==> src/rtl/mcDefs.sv <==
// Shared definitions for the burst bus master: bus geometry, burst length and FSM states.
package mcDefs;

  localparam int unsigned BUSWIDTH  = 16;
  localparam int unsigned BURST_LEN = 4;
  localparam int unsigned WORDSW    = BUSWIDTH * BURST_LEN;

  typedef enum logic [2:0] {
    StWake,
    StIdle,
    StAddr,
    StData0,
    StData1,
    StData2,
    StData3,
    StTurn
  } mc_state_e;

  // Data-phase states are consecutive encodings, so the word index is an offset from StData0.
  function automatic logic [1:0] data_idx(input mc_state_e st);
    logic [2:0] d;
    d = 3'(st) - 3'(StData0);
    return d[1:0];
  endfunction

endpackage

==> src/rtl/bus_master_ctrl_if.sv <==
// Shared multiplexed address/data main bus between the burst master and the memory slave.
interface bus_master_ctrl_if;

  logic                        AddrValid;
  logic                        busRw;
  logic [mcDefs::BUSWIDTH-1:0] AddrDataOut;
  logic                        AddrDataOe;
  logic [mcDefs::BUSWIDTH-1:0] AddrDataIn;

  modport master (
    output AddrValid,
    output busRw,
    output AddrDataOut,
    output AddrDataOe,
    input  AddrDataIn
  );

  modport slave (
    input  AddrValid,
    input  busRw,
    input  AddrDataOut,
    input  AddrDataOe,
    output AddrDataIn
  );

endinterface

==> src/rtl/page_range_chk.sv <==
// Page window comparator; only instantiated when ADDR_RANGE_CHECK_EN is defined.
module page_range_chk #(
  parameter logic [3:0] PAGE_LO = 4'h0,
  parameter logic [3:0] PAGE_HI = 4'hF
) (
  input  logic [3:0] page,
  output logic       in_range
);

  assign in_range = (page >= PAGE_LO) && (page <= PAGE_HI);

endmodule

==> src/rtl/bus_master_ctrl.sv <==
// Four-word burst master on a multiplexed address/data bus.
// Optional page range rejection is enabled by defining ADDR_RANGE_CHECK_EN.
module bus_master_ctrl
  import mcDefs::*;
#(
  parameter logic [3:0] PAGE_LO = 4'h0,
  parameter logic [3:0] PAGE_HI = 4'hF
) (
  input  logic                clk,
  input  logic                resetL,
  input  logic                req,
  input  logic                rw,
  input  logic [15:0]         addr,
  input  logic [WORDSW-1:0]   wrData,
  output logic                busy,
  output logic                done,
  output logic                err,
  output logic [WORDSW-1:0]   rdData,
  bus_master_ctrl_if.master   bus
);

  mc_state_e             state_q, state_d;
  logic                  rw_q;
  logic [BUSWIDTH-1:0]   addr_q;
  logic [WORDSW-1:0]     wr_q;
  logic [WORDSW-1:0]     rd_q;
  logic                  page_ok;
  logic                  accept;
  logic                  is_data;

`ifdef ADDR_RANGE_CHECK_EN
  logic err_q;

  page_range_chk #(
    .PAGE_LO (PAGE_LO),
    .PAGE_HI (PAGE_HI)
  ) u_page_range_chk (
    .page     (addr[15:12]),
    .in_range (page_ok)
  );

  // Rejected requests never leave IDLE; err is a registered one-cycle flag.
  always_ff @(posedge clk or negedge resetL) begin
    if (!resetL) err_q <= 1'b0;
    else         err_q <= (state_q == StIdle) && req && !page_ok;
  end

  assign err = err_q;
`else
  logic unused_page_cfg;

  assign page_ok         = 1'b1;
  assign err             = 1'b0;
  assign unused_page_cfg = ^{PAGE_LO, PAGE_HI};
`endif

  assign accept  = (state_q == StIdle) && req && page_ok;
  assign is_data = state_q inside {StData0, StData1, StData2, StData3};
  assign rdData  = rd_q;

  always_ff @(posedge clk or negedge resetL) begin
    if (!resetL) state_q <= StWake;
    else         state_q <= state_d;
  end

  always_comb begin
    state_d = state_q;
    unique case (state_q)
      StWake:  state_d = StIdle;
      StIdle:  if (accept) state_d = StAddr;
      StAddr:  state_d = StData0;
      StData0: state_d = StData1;
      StData1: state_d = StData2;
      StData2: state_d = StData3;
      StData3: state_d = StTurn;
      StTurn:  state_d = StIdle;
      default: state_d = StWake;
    endcase
  end

  always_comb begin
    busy            = 1'b0;
    done            = 1'b0;
    bus.AddrValid   = 1'b0;
    bus.busRw       = 1'b0;
    bus.AddrDataOut = '0;
    bus.AddrDataOe  = 1'b0;
    unique case (state_q)
      StAddr: begin
        busy            = 1'b1;
        bus.AddrValid   = 1'b1;
        bus.busRw       = rw_q;
        bus.AddrDataOut = addr_q;
        bus.AddrDataOe  = 1'b1;
      end
      StData0, StData1, StData2, StData3: begin
        busy = 1'b1;
        if (!rw_q) begin
          bus.AddrDataOut = wr_q[data_idx(state_q)*BUSWIDTH +: BUSWIDTH];
          bus.AddrDataOe  = 1'b1;
        end
      end
      StTurn:  done = 1'b1;
      default: ;
    endcase
  end

  // Request fields are frozen at accept; the slave forms base+k itself.
  always_ff @(posedge clk or negedge resetL) begin
    if (!resetL) begin
      rw_q   <= 1'b0;
      addr_q <= '0;
      wr_q   <= '0;
      rd_q   <= '0;
    end else begin
      if (accept) begin
        rw_q   <= rw;
        addr_q <= addr;
        wr_q   <= wrData;
      end
      if (is_data && rw_q) begin
        rd_q[data_idx(state_q)*BUSWIDTH +: BUSWIDTH] <= bus.AddrDataIn;
      end
    end
  end

endmodule

==> src/flat_wrapper.sv <==
// flat-port wrapper written by rule: the top's interface ports become plain ports
module bus_master_ctrl_flat import mcDefs::*;
#(
  parameter logic [3:0] PAGE_LO = 4'h0,
  parameter logic [3:0] PAGE_HI = 4'hF
)
  (clk, resetL, req, rw, addr, wrData, busy, done, err, rdData, bus_AddrValid, bus_busRw, bus_AddrDataOut, bus_AddrDataOe, bus_AddrDataIn);
  bus_master_ctrl_if bus_i ();
  input  logic clk;
  input  logic resetL;
  input  logic req;
  input  logic rw;
  input  logic [15:0] addr;
  input  logic [WORDSW-1:0] wrData;
  output logic busy;
  output logic done;
  output logic err;
  output logic [WORDSW-1:0] rdData;
  output wire logic [$bits(bus_i.AddrValid)-1:0] bus_AddrValid;
  output wire logic [$bits(bus_i.busRw)-1:0] bus_busRw;
  output wire logic [$bits(bus_i.AddrDataOut)-1:0] bus_AddrDataOut;
  output wire logic [$bits(bus_i.AddrDataOe)-1:0] bus_AddrDataOe;
  input wire logic [$bits(bus_i.AddrDataIn)-1:0] bus_AddrDataIn;
  assign bus_AddrValid = bus_i.AddrValid;
  assign bus_busRw = bus_i.busRw;
  assign bus_AddrDataOut = bus_i.AddrDataOut;
  assign bus_AddrDataOe = bus_i.AddrDataOe;
  assign bus_i.AddrDataIn = bus_AddrDataIn;
  bus_master_ctrl #(.PAGE_LO(PAGE_LO), .PAGE_HI(PAGE_HI)) u_core (.clk(clk), .resetL(resetL), .req(req), .rw(rw), .addr(addr), .wrData(wrData), .busy(busy), .done(done), .err(err), .rdData(rdData), .bus(bus_i));
endmodule
==> config.mk <==
export PLATFORM = ihp-sg13g2
export DESIGN_NAME = bus_master_ctrl_flat
export DESIGN_NICKNAME = d
export VERILOG_FILES = /design/src/rtl/mcDefs.sv /design/src/rtl/bus_master_ctrl_if.sv /design/src/rtl/page_range_chk.sv /design/src/rtl/bus_master_ctrl.sv /design/src/flat_wrapper.sv
export SDC_FILE = /design/constraint.sdc
export NUM_CORES = 1
export LEC_CHECK = 0
export ABC_AREA = 0
export BUFFER_PORTS_ARGS = -buffer_cell sg13g2_buf_4
export CORE_ASPECT_RATIO = 0.6
export CORE_MARGIN = 20
export CORE_UTILIZATION = 40
export CTS_BUF_LIST = sg13g2_buf_16
export CTS_CLUSTER_DIAMETER = 50
export DETAILED_ROUTE_END_ITERATION = 10
export GPL_TIMING_DRIVEN = 0
export HOLD_SLACK_MARGIN = 0.03
export SYNTH_ARGS = -nofsm -noshare
export SYNTH_HDL_FRONTEND = slang
export SYNTH_SLANG_ARGS = --single-unit
==> constraint.sdc <==
create_clock -name clk -period 2.26 [get_ports clk]
set_input_delay 0.452 -clock clk [delete_from_list [all_inputs] [get_ports clk]]
set_output_delay 0.452 -clock clk [all_outputs]
set_load 0.005 [all_outputs]
==> impl_metrics.py, run 1 <==
metrics = {
    "cells_and_area": {
        "final_common_cell": "buf_4",
        "final_cells": 702,
        "syn2layout_area_growth_pct": 44.9,
        "final_nets": 792,
        "multi_input_area_sq_um": 3710,
        "regArea_sq_um": 7250,
        "fillerInstances": 1299,
        "n_antenna_cell": 0,
        "drive_gt1_share_pct": 38.3,
        "most-common-layout-cells": "buf_4, dfrbpq_1, mux2_1, buf_16, buf_1",
    },
    "synthesis": {
        "netlist_instances": 411,
        "ys_types": 22,
        "syn-num-nets": 511,
        "ys.warnings.count": 1,
        "syn_area_sq_um": 11800,
        "yosysSeqAreaShare_pct": 61.4,
        "ys_ff_latch": 148,
        "postSynthAreaPerCell_sq_um": 28.7,
        "synth_flop_cell": "dfrbpq_1",
    },
    "worst_setup_path": {
        "crit_family": "buffers and inverters",
        "crit_type": "reg2out",
        "crit_buf_inv": 6,
        "cp.depth": 8,
        "cpPeakStageDelay_ns": 0.25,
        "cp.required_ns": 1.81,
        "critPathLaunchType": "flop",
        "crit_fanout": 8,
        "cp-end-kind": "output port",
        "worst_r2r_path_depth": 8,
        "worst_path_max_delay_cell": "buf_1",
        "crit_arrival_ns": 1.66,
        "crit_chain": "buf_4 -> buf_1 -> buf_2 -> buf_2 -> mux4_1 -> inv_1 -> o21ai_1 -> buf_4",
    },
    "clock_tree": {
        "cts_hold_buf": 0,
        "clk_pin_slew_ns": 0.02,
        "cts_root_buffer": "buf_16",
        "cts_setup_buffers": 0,
        "cts_tree": "done",
        "htreeDepth": 5,
        "clock_tree.buffer_depth": 3,
        "cts-buffers-inserted": 49,
        "cts_sinks": 148,
        "postCtsResizedCells": 2,
        "insertion_delay_ns": 0.28,
    },
    "pwr": {
        "leakagePower_nw": 908,
        "clockPowerShare_pct": 30.8,
        "max-vdd-ir-drop_mv": 12.9,
        "p_int_mw": 11.0,
        "seqPwrFrac_pct": 42.2,
        "pwr-share-comb_pct": 27.0,
        "switching_share_pct": 20.7,
        "power-per-cell-area_nw_per_um2": 807,
        "totalPowerFinal_mw": 13.8,
        "p_sw_mw": 2.86,
    },
    "global_routing": {
        "first_global_vias": 4869,
        "grt_pass1_wl_um": 41400,
        "grt_max_degree": 17,
        "grtUsageTotal_pct": 8.25,
        "grt-ovfl-total": 0,
        "antenna_found_initial": 0,
    },
    "routing": {
        "drtAntennaViolNets": 0,
        "wire_per_inst_um": 39.9,
        "dr_total_vias": 4150,
        "drc_errors": 0,
        "viasPerCell": 5.91,
        "dr.pass1.iters": 4,
        "wl_um": 28000,
        "drt_iter0_markers": 138,
    },
    "placement": {
        "place_congestion": 0.516,
        "place_ws_ns": 0.000944,
        "place_hpwl_um": 22500,
        "placed_cells": 641,
        "io_buffers": 184,
    },
    "min_path": {
        "hold_path_class": "reg2reg",
        "worstHoldPathCells": 1,
    },
    "die": {
        "pin_count": 186,
        "die_w_um": 262,
        "initial_utilization_pct": 41.5,
        "core_sq_um": 28400,
        "nWellTaps": 0,
        "die_h_um": 173,
        "die-area_sq_um": 45300,
        "rows": 34,
    },
    "sta": {
        "fmax_mhz": 473,
        "slew_headroom_pct": 76.3,
        "timing.hold.ws_ns": 0.315,
        "finalCritPeriodShare_pct": 93.5,
        "slew_violations": 0,
        "rsz0062_at_grt": "false",
        "tightest_slew_ns": 0.595,
        "setup_viol": 0,
        "setup_tns_ns": 0,
        "period_needed_ns": 2.11,
        "hold_violations": 0,
        "drv_fanout": 1,
        "setup_slack_ns": 0.146,
        "fin_skew_ns": 0.00923,
    },
    "job": {
        "maxCapViolCount": 0,
    },
    "run_status": {
        "violations": "fanout limit",
        "status": "finished, violations left",
    },
}
## per-layer routing
| layer | wire (um) | up-vias | track usage (%) |
|---|---|---|---|
| Metal2 | 15500 | 1970 | 20.3 |
| Metal1 | - | 2165 | - |
| Metal5 | 0 | - | 0 |
| Metal4 | 63 | 0 | 0 |
| Metal3 | 12400 | 15 | 13.4 |
## state kept, by name, indices dropped and copies added (netlist names)
signal          flops
u_core.rdData      64
u_core.wr_q        64
u_core.addr_q      16
u_core.state_q      3
u_core.rw_q         1
## worst register-to-register path: cells and delay by family, from the launching register on
family | cells | stage delay, ns
buf+inv | 6 | 1.28
flops | 1 | 0.18
simple gates | 1 | 0.14
mux | 1 | 0.23
## power by group through the flow
| stage | Combinational (mW) | Sequential, mW | Clock [mW] |
|---|---|---|---|
| 2_1_floorplan | 2.07 | 5.70 | 0 |
| 3_3_place_gp | 3.63 | 5.81 | 0 |
| 5_1_grt | 4.02 | 5.94 | 4.41 |
| 4_1_cts | 3.80 | 5.84 | 4.28 |
| 3_5_place_dp | 3.77 | 5.85 | 0 |
| 6_report | 3.73 | 5.83 | 4.26 |
## kinds of logic (layout without fill, tap and decap cells)
| logic type | Yosys count | count (layout) | share of synthesized area, % |
|---|---|---|---|
| other | 1 | 1 | 0.0614 |
| DFF | 148 | 148 | 61.4 |
| and+or+nand+nor | 35 | 35 | 2.55 |
| muxes | 160 | 160 | 27.3 |
| xor gates and xnor gates | 1 | 1 | 0.123 |
| buffers and inverters | 47 | 338 | 7.17 |
| AOI/OAI and AO/OA | 19 | 19 | 1.46 |
## stage by stage
step	util, %	area, sq um
finish	60.2	17100
global placement	50.9	14500
CTS	60.2	17100
detailed placement	52.1	14800
global route	60.2	17100
floorplan	-	11800
## area by class of cell
type / count / area share [%]
clock inverters: 12 / 0.381
plain buffers: 28 / 4.34
clock buffers: 49 / 13.0
flip-flops and latches: 148 / 42.3
tie cells: 1 / 0.0424
multi-input cells: 215 / 21.7
repair buffers: 230 / 17.6
inverters: 19 / 0.604
## synthesized netlist by cell type (2+ instances only)
cell,n,share of area (%)
dfrbpq_1,148,61
nand2b_1,4,0.31
mux4_1,16,5.2
buf_2,2,0.15
nand2_1,18,1.1
inv_1,19,0.88
mux2_1,144,22
nor2_1,4,0.25
buf_4,5,0.61
nand2_2,2,0.18
buf_16,8,3.1
o21ai_1,19,1.5
nor3_1,2,0.15
buf_8,12,2.4
## worst paths after layout
kind                              startpoint  slack [ns]                   to
max                        u_core.state_q[0]        0.15  bus_AddrDataOut[10]
min                          u_core.wr_q[47]        0.31      u_core.wr_q[47]
max reg2reg                u_core.state_q[2]        0.30      u_core.wr_q[51]
min reg2reg                  u_core.wr_q[47]        0.31      u_core.wr_q[47]
max in group asynchronous             resetL        0.92      u_core.wr_q[50]
min in group asynchronous             resetL        0.69    u_core.rdData[52]
Power figures use the tool's default switching activity.
==> run 2: changes to the inputs <==
--- a/config.mk
+++ b/config.mk
@@ -5,7 +5,7 @@
 export SDC_FILE = /design/constraint.sdc
 export NUM_CORES = 1
 export LEC_CHECK = 0
-export ABC_AREA = 0
+export ABC_AREA = 1
 export BUFFER_PORTS_ARGS = -buffer_cell sg13g2_buf_4
 export CORE_ASPECT_RATIO = 0.6
 export CORE_MARGIN = 20
@@ -13,7 +13,6 @@
 export CTS_BUF_LIST = sg13g2_buf_16
 export CTS_CLUSTER_DIAMETER = 50
 export DETAILED_ROUTE_END_ITERATION = 10
-export GPL_TIMING_DRIVEN = 0
 export HOLD_SLACK_MARGIN = 0.03
 export SYNTH_ARGS = -nofsm -noshare
 export SYNTH_HDL_FRONTEND = slang
==> impl_metrics.py, run 2 <==
metrics = {
    "run_status": {
        "status": "finished, violations left",
        "violations": "fanout limit",
    },
    "die": {
        "nWellTaps": 0,
        "die_w_um": 266,
        "die_h_um": 175,
        "rows": 35,
        "pin_count": 186,
        "die-area_sq_um": 46600,
        "core_sq_um": 29800,
        "initial_utilization_pct": 41.0,
    },
    "sta": {
        "setup_viol": 0,
        "finalCritPeriodShare_pct": 90.2,
        "slew_violations": 0,
        "fin_skew_ns": 0.00762,
        "hold_violations": 0,
        "drv_fanout": 1,
        "slew_headroom_pct": 76.9,
        "tightest_slew_ns": 0.579,
        "setup_tns_ns": 0,
        "period_needed_ns": 2.04,
        "fmax_mhz": 490,
        "rsz0062_at_grt": "false",
    },
    "job": {
        "maxCapViolCount": 0,
    },
    "synthesis": {
        "netlist_top_cells_area": "dfrbpq_1, nand2_1, o21ai_1",
        "synth_mux_area_share_pct": 0,
        "ys_ff_latch": 148,
        "ys_types": 21,
        "yosys.area_share.simple_pct": 20.7,
        "synth_comb_area_leader": "simple AND/OR/NAND/NOR gates",
        "synth.top_cell.area_share_pct": 59.2,
        "synth-xor-area-share_pct": 0.119,
        "synth_common_cells": "nand2_1, dfrbpq_1, o21ai_1",
        "ys.warnings.count": 1,
        "yosysTopAreaCell": "dfrbpq_1",
        "synth_flop_cell": "dfrbpq_1",
        "syn-num-nets": 870,
        "synth_compound_area_share_pct": 11.1,
        "syn_area_sq_um": 12200,
        "synth.most_common_cell": "nand2_1",
        "netlist_instances": 770,
        "yosysSeqAreaShare_pct": 59.2,
        "postSynthAreaPerCell_sq_um": 15.9,
    },
    "routing": {
        "highest_layer": "Metal4",
        "drtAntennaViolNets": 0,
        "viasPerCell": 5.32,
        "metal4_wirelength_um": 182,
        "drt-metal2-wl_um": 14700,
        "wire_per_inst_um": 27.4,
        "dr_total_vias": 5624,
        "dr.pass1.iters": 4,
        "wl_um": 29000,
        "metal3_length_um": 14100,
        "drt_iter0_markers": 160,
        "drc_errors": 0,
    },
    "worst_setup_path": {
        "r2r-end": "u_core.wr_q[35]",
        "cp.required_ns": 1.81,
        "worst_r2r_path_depth": 8,
        "critPathLaunchType": "flop",
        "crit_type": "reg2out",
        "worst_path_max_delay_cell": "buf_1",
        "cp.depth": 8,
        "r2r-start": "u_core.state_q[0]",
        "cp-end-kind": "output port",
        "cpPeakStageDelay_ns": 0.26,
        "crit_buf_inv": 3,
        "rrSetupSlack_ns": 0.58,
        "crit_family": "buffers and inverters",
        "crit_arrival_ns": 1.59,
        "crit_chain": "buf_1 -> nand2_2 -> xnor2_1 -> nor2_2 -> buf_1 -> nand2_1 -> nand2_1 -> buf_4",
        "crit_fanout": 8,
    },
    "global_routing": {
        "grt_pass1_wl_um": 43500,
        "grt_max_degree": 17,
        "grt-ovfl-total": 0,
        "grtUsageTotal_pct": 8.24,
        "first_global_vias": 6195,
        "antenna_found_initial": 0,
    },
    "cells_and_area": {
        "syn2layout_area_growth_pct": 41.8,
        "post-route-util_pct": 58.2,
        "most-common-layout-cells": "buf_4, nand2_1, dfrbpq_1, o21ai_1, inv_1",
        "n_antenna_cell": 0,
        "final_nets": 1147,
        "drive_gt1_share_pct": 25.1,
        "final_common_cell": "buf_4",
    },
    "pwr": {
        "leakagePower_nw": 942,
        "power-per-cell-area_nw_per_um2": 750,
        "max-vdd-ir-drop_mv": 10.3,
    },
    "clock_tree": {
        "cts_sinks": 148,
        "clock_tree.buffer_depth": 3,
        "postCtsResizedCells": 0,
        "cts_tree": "done",
        "cts_root_buffer": "buf_16",
        "htreeDepth": 5,
        "clk_pin_slew_ns": 0.02,
        "cts-buffers-inserted": 49,
        "cts_hold_buf": 0,
        "insertion_delay_ns": 0.28,
        "cts_setup_buffers": 0,
    },
    "placement": {
        "io_buffers": 184,
        "place_congestion": 0.504,
        "place_hpwl_um": 23200,
    },
    "min_path": {
        "holdPathEnd": "u_core.addr_q[3]",
        "hold_path_class": "reg2reg",
        "worstHoldPathCells": 2,
        "min_from": "u_core.addr_q[3]",
    },
}
[run 2: cell types whose count changed after synthesis, moves of 48 or more]
cell	change
o21ai_1	+95
nand2_1	+142
nor2b_1	+48
mux2_1	-144
inv_1	+82
nor2_1	+64
[run 2: worst max path at each step]
stage,start,slack (ns),to
6_report,u_core.state_q[0],0.22,bus_AddrDataOut[3]
3_5_place_dp,u_core.state_q[1],0.54,bus_AddrDataOut[7]
5_1_grt,u_core.state_q[1],0.07,bus_AddrDataOut[8]
2_1_floorplan,u_core.state_q[1],0.90,bus_AddrDataOut[10]
4_1_cts,u_core.state_q[1],0.21,bus_AddrDataOut[7]
3_3_place_gp,u_core.state_q[0],0.60,bus_AddrDataOut[3]
[run 2: routing by layer]
metal / GRT usage, % / vias up
Metal2: 18.3 / 2510
Metal1: - / 3074
Metal4: 0 / 0
Metal3: 14.9 / 40
Metal5: 0 / -
[run 2: final cells by class]
type,instances,area (sq um)
clock inverters,12,65.3
multi-input cells,469,3910
inverters,103,564
flip-flops and latches,148,7250
tie cells,1,7.26
repair buffers,275,3340
clock buffers,49,2220
fillers,1557,12500
[run 2: worst reg2reg max path, stage delays in order, from the launching register on]
cell,delay [ns]
dfrbpq_1,0.18
buf_1,0.17
nand2_1,0.22
nor2_2,0.11
nand2_1,0.27
buf_1,0.19
buf_2,0.14
buf_1,0.15
o21ai_1,0.12
[run 2: kinds of logic (layout without fill, tap and decap cells)]
kind of cell / count (synthesis) / in the layout
and+or+nand+nor: 319 / 319
buffers and inverters: 152 / 439
AOI/OAI and AO/OA: 149 / 149
DFF: 148 / 148
other: 1 / 1
xor gates and xnor gates: 1 / 1
[run 2: power breakdown]
part / switching (mW) / internal (mW)
Clock: 1.12 / 3.15
Combinational: 1.52 / 1.52
Sequential: 0.456 / 5.25
[run 2: metrics by stage]
| step | total power [mW] | hold WS (ns) | instance area, sq um | cells | setup slack, ns |
|---|---|---|---|---|---|
| 6_report | 13.0 | 0.286 | 17400 | 1057 | 0.221 |
| 4_1_cts | 13.1 | 0.286 | 17400 | 1057 | 0.212 |
| 2_1_floorplan | 7.20 | 0.266 | 12200 | 770 | 0.898 |
| 3_5_place_dp | 8.80 | 0.280 | 15100 | 996 | 0.539 |
| 5_1_grt | 13.6 | 0.296 | 17400 | 1057 | 0.0750 |
| 3_3_place_gp | 8.76 | 0.279 | 15100 | 996 | 0.600 |
